$ cat src/rtl/issueque_int.sv
// Integer issue queue: collapsing storage, CDB wakeup/bypass, oldest-ready select.
// Define ISSUEQUE_INT_FLUSH_EN to make the flush input clear the queue; otherwise flush is ignored.
module issueque_int #(
  parameter int DEPTH = 4
) (
  input  logic        clk,
  input  logic        reset,
  input  logic        dispatch_valid,
  output logic        dispatch_ready,
  input  logic [5:0]  dispatch_opcode,
  input  logic [5:0]  dispatch_rdtag,
  input  logic [5:0]  dispatch_rstag,
  input  logic [5:0]  dispatch_rttag,
  input  logic        dispatch_rsvalid,
  input  logic        dispatch_rtvalid,
  input  logic [31:0] dispatch_rsdata,
  input  logic [31:0] dispatch_rtdata,
  input  logic        cdb_valid,
  input  logic [5:0]  cdb_tag,
  input  logic [31:0] cdb_data,
  input  logic        flush,
  output logic        issueint_ready,
  output logic [5:0]  issueint_opcode,
  output logic [31:0] issueint_rsdata,
  output logic [31:0] issueint_rtdata,
  output logic [5:0]  issueint_rdtag,
  input  logic        issueint_equeueint_done
);

  localparam int CW = $clog2(DEPTH + 1);

  typedef struct packed {
    logic        valid;
    logic [5:0]  opcode;
    logic [5:0]  rdtag;
    logic [5:0]  rstag;
    logic        rsvalid;
    logic [31:0] rsdata;
    logic [5:0]  rttag;
    logic        rtvalid;
    logic [31:0] rtdata;
  } entry_t;

  entry_t        entry_q [DEPTH];
  entry_t        entry_d [DEPTH];
  entry_t        wokenEntry [DEPTH];
  entry_t        shiftedEntry [DEPTH];
  entry_t        newEntry;
  entry_t        selEntry;
  logic [CW-1:0] count_q;
  logic [CW-1:0] count_d;
  logic [CW-1:0] selIdx;
  logic [CW-1:0] writeIdx;
  logic          anyReady;
  logic          accept;
  logic          retire;

  assign dispatch_ready = (count_q < CW'(DEPTH));
  assign accept         = dispatch_valid & dispatch_ready;
  assign retire         = issueint_equeueint_done & anyReady;
  assign writeIdx       = count_q - CW'(retire);

  // Select looks only at registered state so done never loops back into the outputs.
  always_comb begin
    anyReady = 1'b0;
    selIdx   = '0;
    selEntry = '0;
    for (int i = 0; i < DEPTH; i++) begin
      if (!anyReady && entry_q[i].valid && entry_q[i].rsvalid && entry_q[i].rtvalid) begin
        anyReady = 1'b1;
        selIdx   = CW'(i);
        selEntry = entry_q[i];
      end
    end
  end

  assign issueint_ready  = anyReady;
  assign issueint_opcode = selEntry.opcode;
  assign issueint_rsdata = selEntry.rsdata;
  assign issueint_rtdata = selEntry.rtdata;
  assign issueint_rdtag  = selEntry.rdtag;

  always_comb begin
    newEntry         = '0;
    newEntry.valid   = 1'b1;
    newEntry.opcode  = dispatch_opcode;
    newEntry.rdtag   = dispatch_rdtag;
    newEntry.rstag   = dispatch_rstag;
    newEntry.rsvalid = dispatch_rsvalid;
    newEntry.rsdata  = dispatch_rsdata;
    newEntry.rttag   = dispatch_rttag;
    newEntry.rtvalid = dispatch_rtvalid;
    newEntry.rtdata  = dispatch_rtdata;
    // A broadcast in the dispatch cycle would otherwise be missed by the new entry.
    if (cdb_valid && !dispatch_rsvalid && (dispatch_rstag == cdb_tag)) begin
      newEntry.rsvalid = 1'b1;
      newEntry.rsdata  = cdb_data;
    end
    if (cdb_valid && !dispatch_rtvalid && (dispatch_rttag == cdb_tag)) begin
      newEntry.rtvalid = 1'b1;
      newEntry.rtdata  = cdb_data;
    end
  end

  always_comb begin
    for (int i = 0; i < DEPTH; i++) begin
      wokenEntry[i] = entry_q[i];
      if (cdb_valid && entry_q[i].valid && !entry_q[i].rsvalid &&
          (entry_q[i].rstag == cdb_tag)) begin
        wokenEntry[i].rsvalid = 1'b1;
        wokenEntry[i].rsdata  = cdb_data;
      end
      if (cdb_valid && entry_q[i].valid && !entry_q[i].rtvalid &&
          (entry_q[i].rttag == cdb_tag)) begin
        wokenEntry[i].rtvalid = 1'b1;
        wokenEntry[i].rtdata  = cdb_data;
      end
    end
  end

  // Entries at and above the retired slot collapse down one place.
  always_comb begin
    for (int i = 0; i < DEPTH - 1; i++) begin
      shiftedEntry[i] = (retire && (CW'(i) >= selIdx)) ? wokenEntry[i+1] : wokenEntry[i];
    end
    shiftedEntry[DEPTH-1] = retire ? '0 : wokenEntry[DEPTH-1];
  end

  always_comb begin
    count_d = count_q + CW'(accept) - CW'(retire);
    for (int i = 0; i < DEPTH; i++) begin
      entry_d[i] = shiftedEntry[i];
      if (accept && (writeIdx == CW'(i))) begin
        entry_d[i] = newEntry;
      end
    end
`ifdef ISSUEQUE_INT_FLUSH_EN
    if (flush) begin
      count_d = '0;
      for (int i = 0; i < DEPTH; i++) begin
        entry_d[i].valid = 1'b0;
      end
    end
`endif
  end

`ifdef ISSUEQUE_INT_FLUSH_EN
`else
  logic unused_flush;
  assign unused_flush = flush;
`endif

  always_ff @(posedge clk or negedge reset) begin
    if (!reset) begin
      count_q <= '0;
      for (int i = 0; i < DEPTH; i++) begin
        entry_q[i] <= '0;
      end
    end else begin
      count_q <= count_d;
      entry_q <= entry_d;
    end
  end

endmodule

$ cat config.mk
export PLATFORM = ihp-sg13g2
export DESIGN_NAME = issueque_int
export DESIGN_NICKNAME = d
export VERILOG_FILES = /design/src/rtl/issueque_int.sv
export SDC_FILE = /design/constraint.sdc
export NUM_CORES = 1
export LEC_CHECK = 0
export BUFFER_PORTS_ARGS = -buffer_cell sg13g2_buf_2
export CORE_MARGIN = 20
export CORE_UTILIZATION = 40
export DETAILED_ROUTE_END_ITERATION = 8
export GPL_ROUTABILITY_DRIVEN = 0
export GPL_TIMING_DRIVEN = 0
export PLACE_DENSITY_LB_ADDON = 0.1
export SLEW_MARGIN = 20
export SYNTH_ARGS = -nofsm -noshare
export SYNTH_HDL_FRONTEND = slang
export SYNTH_SLANG_ARGS = --single-unit
$ cat constraint.sdc
create_clock -name clk -period 2.75 [get_ports clk]
set_input_delay 0.1375 -clock clk [delete_from_list [all_inputs] [get_ports clk]]
set_output_delay 0.1375 -clock clk [all_outputs]
set_load 0.005 [all_outputs]
Word-level counts from Yosys, hierarchy flattened
Index checks and enable logic that the tools add are counted.
{"block": "totals", "in_bits": 134, "regBits": 367, "word_cells": 150, "out_inout_bits": 78}
{"block": "classes", "mux": 29, "magnitude_cmp": 4, "bitwise_logic": 2, "n_eq_ne": 13, "addsub": 3, "reduce_logical": 62}
{"cell": "2-to-1 mux 91 bit", "n": 8}
{"cell": "2-to-1 mux 90 bit", "n": 4}
{"cell": "2-to-1 mux 33 bit", "n": 10}
{"cell": "equality test 6 bit", "n": 10}
{"cell": "logical AND 1 bit", "n": 42}
{"cell": "logical NOT 1 bit", "n": 13}
{"cell": "nonzero test 2 bit", "n": 4}
{"cell": "equality test 3 x 2 -> 1 bit, second input constant", "n": 2}
{"cell": ">= comparator 1 x 3 -> 1 bit, first input constant", "n": 2}
{"cell": "2-to-1 mux 3 bit", "n": 2}
{"cell": "nonzero test 3 bit", "n": 2}
{"cell": "subtractor 3 x 1 -> 3 bit", "n": 2}
{"cell": "2-to-1 mux 1 bit", "n": 5}
{"cell": "adder 3 x 1 -> 3 bit", "n": 1}
{"cell": "equality test 3 x 1 -> 1 bit, second input constant", "n": 1}
{"cell": ">= comparator 2 x 3 -> 1 bit, first input constant", "n": 1}
{"cell": "logical NOT 3 bit", "n": 1}
{"cell": "less-than comparator 3 bit, second input constant", "n": 1}
{"cell": "bitwise AND 1 bit", "n": 2}

Longest topological paths before layout
Gate-level depths: netlist (run 1).
{"block": "logic_depth", "ltp_word": 23, "mapped_depth": 13, "mapped_depth_nobuf": 7}

Worst setup path after synthesis (run 1)
Ideal clock, no wire load.
{"block": "synth_path", "path_type": "reg2reg", "startpoint": "register entry_q[181] in the netlist's numbering", "endpoint": "register entry_q[341] in the netlist's numbering", "path_stages_with_launch": 13, "setup_time_ns": 0.122, "required_time_ns": 2.628, "synth_period_minus_slack_ns": 1.485, "n_path_buf": 5, "setup_slack_ns": 1.265, "arrival_ns": 1.364, "cell_sequence": "dfrbpq_1 -> buf_8 -> nand3_1 -> buf_4 -> and4_1 -> buf_4 -> inv_8 -> a21oi_2 -> nor4_2 -> buf_8 -> buf_16 -> mux2_1 -> mux2_1"}
{"block": "synth_via", "elab_chain_cells": 14, "elab_cells_between_ends": 20, "classes_between": "add/sub (1); order compare (1); mux (6); bitwise (1); reduce/logical (11)"}
{"item": "start: declaration", "line_no": "44", "rtl": "entry_t entry_q [DEPTH];"}
{"item": "start signal: assignment", "line_no": "161", "rtl": "entry_q <= entry_d;"}
{"item": "logical AND 1 bit * (3 in a row)", "line_no": "69", "rtl": "if (!anyReady && entry_q[i].valid && entry_q[i].rsvalid && entry_q[i].rtvalid) begin"}
{"item": "2-to-1 mux 1 bit *", "line_no": "69"}
{"item": "logical NOT 1 bit", "line_no": "69"}
{"item": "logical AND 1 bit (3 in a row)", "line_no": "69"}
{"item": "2-to-1 mux 1 bit *", "line_no": "69"}
{"item": "net issueint_ready", "line_no": "22", "rtl": "output logic issueint_ready,"}
{"item": "bitwise AND 1 bit *", "line_no": "60", "rtl": "assign retire = issueint_equeueint_done & anyReady;"}
{"item": "subtractor 3 x 1 -> 3 bit", "line_no": "61", "rtl": "assign writeIdx = count_q - CW'(retire);"}
{"item": "logical NOT 3 bit", "line_no": "133", "rtl": "if (accept && (writeIdx == CW'(i))) begin"}
{"item": "logical AND 1 bit", "line_no": "133"}
{"item": "nonzero test 3 bit (no line) or 2-to-1 mux 91 bit (tied branches)"}
Mark *: on every way through the listed nets, which the timed path passes. The rest lies on a longest branch. The select of a mux whose other input is x is not followed.
A chain may end at the register's enable or synchronous reset.

Final worst setup path (run 1)
{"block": "layout_path", "startpoint": "register entry_q[363] in the netlist's numbering", "endpoint": "output port issueint_rsdata[15]"}
{"block": "layout_via", "elab_chain_cells": 18, "elab_cells_between_ends": 21, "classes_between": "mux (7); reduce/logical (14)"}
{"item": "logical AND 1 bit * (2 in a row)", "line_no": "69"}
{"item": "2-to-1 mux 1 bit", "line_no": "69"}
{"item": "logical NOT 1 bit", "line_no": "69"}
{"item": "logical AND 1 bit (3 in a row)", "line_no": "69"}
{"item": "2-to-1 mux 1 bit", "line_no": "69"}
{"item": "logical NOT 1 bit", "line_no": "69"}
{"item": "logical AND 1 bit (3 in a row)", "line_no": "69"}
{"item": "2-to-1 mux 1 bit", "line_no": "69"}
{"item": "logical NOT 1 bit", "line_no": "69"}
{"item": "logical AND 1 bit (3 in a row)", "line_no": "69"}
{"item": "2-to-1 mux 90 bit *", "line_no": "69"}
{"item": "end: declaration", "line_no": "24", "rtl": "output logic [31:0] issueint_rsdata,"}
Mark *: on every way between the ends. The rest lies on a longest branch, timed or not.

==> results of run 1 <==
==> synth_stat cells <==
cell type	n
a21o_1	3
a21oi_1	121
a21oi_2	1
a221oi_1	133
a22oi_1	79
and2_1	155
and3_1	3
and4_1	1
buf_1	108
buf_16	7
buf_2	86
buf_4	43
buf_8	30
dfrbpq_1	367
inv_1	6
inv_2	1
inv_8	1
mux2_1	424
nand2_1	304
nand2b_1	7
nand3_1	87
nand3b_1	9
nand4_1	4
nor2_1	209
nor2b_1	2
nor3_1	74
nor3_2	1
nor4_1	12
nor4_2	3
o21ai_1	95
or2_1	1
or4_1	3
xnor2_1	14
xor2_1	48
==> metal layers <==
metal / global-route usage / wire [microns] / up-vias
Metal3: 0.216 / 62600 / 919
Metal4: 0.0104 / 7680 / 27
Metal1: - / - / 9967
Metal2: 0.311 / 66300 / 10373
Metal5: 0.000696 / 336 / -
==> through the flow <==
stage,total power (W),util,instance area [sq um]
detailed placement,0.0162,0.442,45300
finish,0.0211,0.469,48100
CTS,0.0210,0.469,48100
global route,0.0218,0.469,48100
global placement,0.0159,0.422,43200
floorplan,0.0143,-,41800
==> flip-flops by register name, indices dropped and copies added (netlist names) <==
signal   flops
count_q      3
entry_q    364
==> worst register-to-register path, stage by stage (launching register included) <==
cell,delay [ns]
dfrbpq_1,0.24
nand3_1,0.12
buf_4,0.10
and4_1,0.10
buf_4,0.10
inv_8,0.04
a21oi_2,0.08
nor4_2,0.24
buf_8,0.15
buf_4,0.21
buf_16,0.13
buf_1,0.30
buf_8,0.18
buf_1,0.24
nand2_1,0.11
o21ai_1,0.05
==> power by group <==
group	switching, W	internal [W]
clock network	0.00175	0.00302
registers	0.000984	0.0103
logic	0.00255	0.00241
==> area by class of cell <==
type	count	area, sq um
clock inverters	1	5.44
flip-flops and latches	367	18000
multi-input cells	1793	20500
fillers	6017	54500
inverters	8	58.1
repair buffers	458	3700
plain buffers	274	3210
clock buffers	57	2590
==> cell families (layout without fill, tap and decap cells) <==
group | count (synthesis) | in the layout | share of synthesized area
and+or+nand+nor | 875 | 875 | 0.171
AOI/OAI and AO/OA | 432 | 432 | 0.115
muxes | 424 | 424 | 0.184
DFF | 367 | 367 | 0.430
buffers and inverters | 282 | 798 | 0.0783
xor gates and xnor gates | 62 | 62 | 0.0215
==> path summary, 6_finish.rpt <==
check / from / to / slack (ns) / cells past startpoint
max in group asynchronous: reset / entry_q[166]$_DFFE_PN0P_ / 1.18 / 7
worst max-delay path: entry_q[363]$_DFFE_PN0P_ / issueint_rsdata[15] / 0.23 / 11
worst min register to register: entry_q[86]$_DFFE_PN0P_ / entry_q[86]$_DFFE_PN0P_ / 0.31 / 2
worst min-delay path: dispatch_opcode[5] / entry_q[362]$_DFFE_PN0P_ / 0.04 / 3
worst max register to register: entry_q[123]$_DFF_PN0_ / entry_q[360]$_DFFE_PN0P_ / 0.23 / 15
min in group asynchronous: reset / entry_q[295]$_DFFE_PN0P_ / 0.78 / 4
==> repair_timing <==
action	in CTS	in global routing
hold buffers	9	0
endpoints found under the hold margin	14	0
pin swaps	0	0
resized for setup	1	1
endpoints found under the setup margin	24	7
==> out/metrics.yaml, run 1 <==
status:
  outcome: "completed"
synthesis:
  synth-seq-area-share: 0.430
  synth_cell_types: 34
  synthCells: 2442
  synth_area_sq_um: 41800
  syn_area_per_cell_sq_um: 17.1
  ys_warn_count: 1
  synth_top_cell_by_area: "dfrbpq_1"
  synth_area_leaders: "dfrbpq_1, mux2_1, nand2_1"
  ys_seq_elements: 367
  synth_top_area_share: 0.430
  syn_nets: 2576
die:
  die_h_microns: 363
  ios: 212
  dieArea_sq_um: 132000
  coreArea_sq_um: 103000
  die_w_microns: 363
  n_tap_cell: 0
  initial_core_util: 0.407
  std_cell_rows: 84
sta:
  setup_slack_ns: 0.230
  rsz0062_at_grt: "false"
  slew_violations: 0
  drv_fanout: 0
  timing.final.hold_violations: 0
  period_share: 0.916
  clock.fmax_mhz: 397
  holdWs_ns: 0.0429
  finalSetupViolCount: 0
  relSlewSlack: 0.795
  tightest_slew_ns: 0.514
  fin_crit_ns: 2.52
  clock_skew_ns: 0.00860
  finalSetupTns_ns: 0
global_route:
  grt_util_all_layers: 0.132
  grt_pass1_wl_microns: 191000
  grt_pass1_vias: 21583
  grt_max_degree: 9
  antenna_found_initial: 0
  grt_remaining_overflow: 0
routing:
  drt-initial-drc-count: 1572
  wl_per_cell_microns: 46.3
  drtAntennaViolNets: 0
  drt-total-wl_microns: 137000
  first_pass_iters: 5
  viasPerCell: 7.20
  drc: 0
  vias: 21286
clock_tree:
  cts_root_buf: "buf_16"
  postCtsSetupBuffers: 0
  cts_sinks: 367
  clkSlewWorstSetupHoldPaths_ns: 0.03
  cts_tree: "built"
  h-tree-depth: 3
  clock_latency_ns: 0.29
  clk_path_buf_depth: 3
  numCtsBuffers: 55
critical_path:
  path_cells: "and3_1 > buf_2 > nor2_1 > buf_1 > buf_1 > buf_1 > buf_1 > buf_1 > a22oi_1 > nand3_1 > buf_2"
  crit_buf_inv: 7
  path_max_fanout: 8
  arrival_ns: 2.38
  criticalPathCategory: "flop to output port"
  critPathLaunchType: "flop"
  cpLargestDelayFamily: "buffers and inverters"
  required_ns: 2.61
  crit_path_frequent_cell: "buf_1"
  slowest_stage: "buf_1"
  cp_slowest_stage_delay_ns: 0.35
  end_kind: "output port"
layout:
  layout.cells.non_filler: 2958
  area_growth_pct: 15.1
  final_cell_mix: "mux2_1, buf_1, dfrbpq_1"
  layout-drive-gt1-share: 0.132
  layout_commonest_cell: "mux2_1"
  final_nets: 3091
  diodes: 0
pwr:
  max-vdd-ir-drop_uv: 12600
  power_density_nw_per_um2: 438
  p_leak_nw: 3720
run:
  cap_violations: 0
placed_design:
  dp_cells: 2891
  place.detailed.hpwl_microns: 109000
  port_buffers: 159
  pre_cts_ws_ns: -0.138
worst_hold_path:
  min_path_type: "input port to flop"
(Power assumes the default switching activity.)
==> run 2: changes to the inputs <==
==> constraint.sdc (replaced) <==
create_clock -name clk -period 2.18 [get_ports clk]
set_input_delay 0.109 -clock clk [delete_from_list [all_inputs] [get_ports clk]]
set_output_delay 0.109 -clock clk [all_outputs]
set_load 0.005 [all_outputs]
==> out/metrics.yaml, run 2 (synthesis gave the netlist of run 1 again) <==
status:
  outcome: "completed"  # unchanged
clock_tree:
  h-tree-depth: 3  # unchanged
  clk_path_buf_depth: 3  # unchanged
  cts_tree: "built"  # unchanged
  cts_root_buf: "buf_16"  # unchanged
  clkSlewWorstSetupHoldPaths_ns: 0.03  # about the same
  cts_sinks: 367  # unchanged
  numCtsBuffers: 55  # unchanged
  clock_latency_ns: 0.29  # about the same
pwr:
  power_w: 0.0266  # was 0.0211 W
  switching_share: 0.251  # about the same
  p_leak_nw: 3710  # was 3720 nW
  power_frac_clock: 0.226  # about the same
  p_comb_frac: 0.238  # was 0.236
  max-vdd-ir-drop_uv: 15900  # was 12600 uV
  power_density_nw_per_um2: 550  # was 438 nW/um^2
  switchingPower_w: 0.00668  # was 0.00528 W
  p_seq_frac: 0.536  # was 0.538
  p_int_w: 0.0199  # was 0.0158 W
layout:
  final_nets: 3099  # was 3091
  diodes: 0  # unchanged
  reg_top3: "entry_q (364), count_q (3)"  # unchanged
  final_area_sq_um: 48400  # was 48100 sq um
  layout_commonest_cell: "mux2_1"  # unchanged
  final_cell_mix: "mux2_1, dfrbpq_1, buf_1"  # was mux2_1, buf_1, dfrbpq_1
  regMostFlops: "entry_q"  # unchanged
  n_fill_cell: 5999  # was 6017
  layout-drive-gt1-share: 0.152  # was 0.132
  layout.cells.non_filler: 2966  # was 2958
  largest_register_ffs: 364  # unchanged
  area_growth_pct: 15.9  # was 15.1%
sta:
  clock_skew_ns: 0.00838  # was 0.00860 ns
  setup_slack_ns: 0.115  # was 0.230 ns
  slew_violations: 0  # unchanged
  rsz0062_at_grt: "false"  # unchanged
  relSlewSlack: 0.817  # was 0.795
  finalSetupTns_ns: 0  # unchanged
  period_share: 0.947
  clock.fmax_mhz: 484
  fin_crit_ns: 2.07
  tightest_slew_ns: 0.458  # was 0.514 ns
  drv_fanout: 0  # unchanged
  timing.final.hold_violations: 0  # unchanged
  finalSetupViolCount: 0  # unchanged
die:
  initial_core_util: 0.407  # unchanged
  n_tap_cell: 0  # unchanged
  die_h_microns: 363  # unchanged
  coreArea_sq_um: 103000  # unchanged
  ios: 212  # unchanged
  dieArea_sq_um: 132000  # unchanged
  die_w_microns: 363  # unchanged
  std_cell_rows: 84  # unchanged
placed_design:
  port_buffers: 159  # unchanged
  placed_area_sq_um: 45300  # unchanged
  place.detailed.hpwl_microns: 109000  # unchanged
  dp_cells: 2891  # unchanged
  pre_cts_ws_ns: -0.708  # was -0.138 ns
critical_path:
  path_cells: "and3_1 > buf_2 > nand2_1 > buf_4 > buf_2 > a21oi_1 > buf_4 > buf_2 > buf_4 > mux2_1 > mux2_1 > mux2_1"  # was and3_1 > buf_2 > nor2_1 > buf_1 > buf_1 > buf_1 > buf_1 > buf_1 > a22oi_1 > nand3_1 > buf_2
  reg2reg_from: "entry_q[363]$_DFFE_PN0P_"  # was entry_q[123]$_DFF_PN0_
  end_kind: "flop"  # was output port
  worstReg2RegEnd: "entry_q[325]$_DFFE_PN0P_"  # was entry_q[360]$_DFFE_PN0P_
  arrival_ns: 2.24  # was 2.38 ns
  slowest_stage: "dfrbpq_1"  # was buf_1
  crit_path_start: "entry_q[363]$_DFFE_PN0P_"  # unchanged
  path_max_fanout: 8  # unchanged
  cp_slowest_stage_delay_ns: 0.23  # was 0.35 ns
  critPathLaunchType: "flop"  # unchanged
  reg2reg_slack_ns: 0.11  # was 0.23 ns
  ff2ff_path_depth: 12  # was 15
  crit_end: "entry_q[325]$_DFFE_PN0P_"  # was issueint_rsdata[15]
  required_ns: 2.35  # was 2.61 ns
  criticalPathCategory: "flop to flop"  # was flop to output port
routing:
  wl_per_cell_microns: 46.2  # was 46.3 microns
  drc: 0  # unchanged
  vias: 21386  # was 21286
  wl_metal3_microns: 62800  # was 62600 microns
  drt-total-wl_microns: 137000  # about the same
  first_pass_iters: 5  # unchanged
  viasPerCell: 7.21  # was 7.20
  metal4_length_microns: 7840  # was 7680 microns
  wl_metal2_microns: 66100  # was 66300 microns
  drt-initial-drc-count: 1549  # was 1572
  drtAntennaViolNets: 0  # unchanged
global_route:
  grt_pass1_vias: 21599  # was 21583
  grt_remaining_overflow: 0  # unchanged
  grt_pass1_wl_microns: 191000  # about the same
  antenna_found_initial: 0  # unchanged
  grt_max_degree: 9  # unchanged
  grt_util_all_layers: 0.132  # about the same
run:
  cap_violations: 0  # unchanged
worst_hold_path:
  worstHoldStart: "dispatch_rttag[4]"  # was dispatch_opcode[5]
  min_path_type: "input port to flop"  # unchanged
==> run 2: changes by cell type in the layout (fill, tap and decap cells not counted) <==
cell,previous run,this run
dlygate4sd3_1,9,15
nor2_2,0,1
buf_8,30,32
nor2_1,209,208
nor4_1,12,10
buf_4,44,56
buf_1,397,342
nor4_2,3,5
buf_2,245,288
==> run 2: final cells by class <==
type | instances | area, sq um | area share
plain buffers | 273 | 3220 | 0.0665
inverters | 8 | 58.1 | 0.00120
multi-input cells | 1793 | 20600 | 0.425
repair buffers | 467 | 4000 | 0.0827
clock buffers | 57 | 2590 | 0.0534
clock inverters | 1 | 5.44 | 0.000112
flip-flops and latches | 367 | 18000 | 0.371
==> run 2: critical path: cells and delay by family (launching register included) <==
family,cells,cell delay (ns)
muxes,3,0.42
and+or+nand+nor,2,0.26
AOI/OAI and AO/OA,1,0.12
buffers and inverters,6,0.90
DFF,1,0.23
==> run 2: per-stage QoR <==
step                       util  hold slack (ns)
after floorplan               -            0.205
after global placement    0.422            0.296
after detailed placement  0.442            0.300
after CTS                 0.471          0.00825
after global routing      0.472           0.0265
final                     0.472           0.0570
==> run 2: worst min path at each step <==
stage	end	slack (ns)	cells past startpoint
floorplan	entry_q[351]$_DFFE_PN0P_	0.20	2
global placement	entry_q[88]$_DFFE_PN0P_	0.30	2
detailed placement	entry_q[354]$_DFFE_PN0P_	0.30	3
CTS	entry_q[356]$_DFFE_PN0P_	0.008	3
global route	entry_q[348]$_DFFE_PN0P_	0.03	3
finish	entry_q[310]$_DFFE_PN0P_	0.06	3
==> run 2: repair_timing <==
item / CTS / global route
hold buffers: 15 / 0
setup endpoints to repair: 148 / 242
gates resized for setup: 33 / 45
hold endpoints to repair: 42 / 0
setup buffers: 0 / 3
pin swaps: 1 / 6
==> run 2: power by group through the flow <==
stage / logic, W / registers, W / clock network (W)
floorplan: 0.00415 / 0.0139 / 0
global placement: 0.00570 / 0.0144 / 0
detailed placement: 0.00617 / 0.0143 / 0
CTS: 0.00623 / 0.0143 / 0.00598
global route: 0.00684 / 0.0145 / 0.00624
finish: 0.00633 / 0.0143 / 0.00601
==> run 2: routing by layer <==
metal / share of wire / global-route usage / up-vias
Metal5: 0.0020 / 0.000696 / -
Metal4: 0.057 / 0.0100 / 29
Metal3: 0.46 / 0.216 / 919
Metal2: 0.48 / 0.311 / 10458
Metal1: - / - / 9980
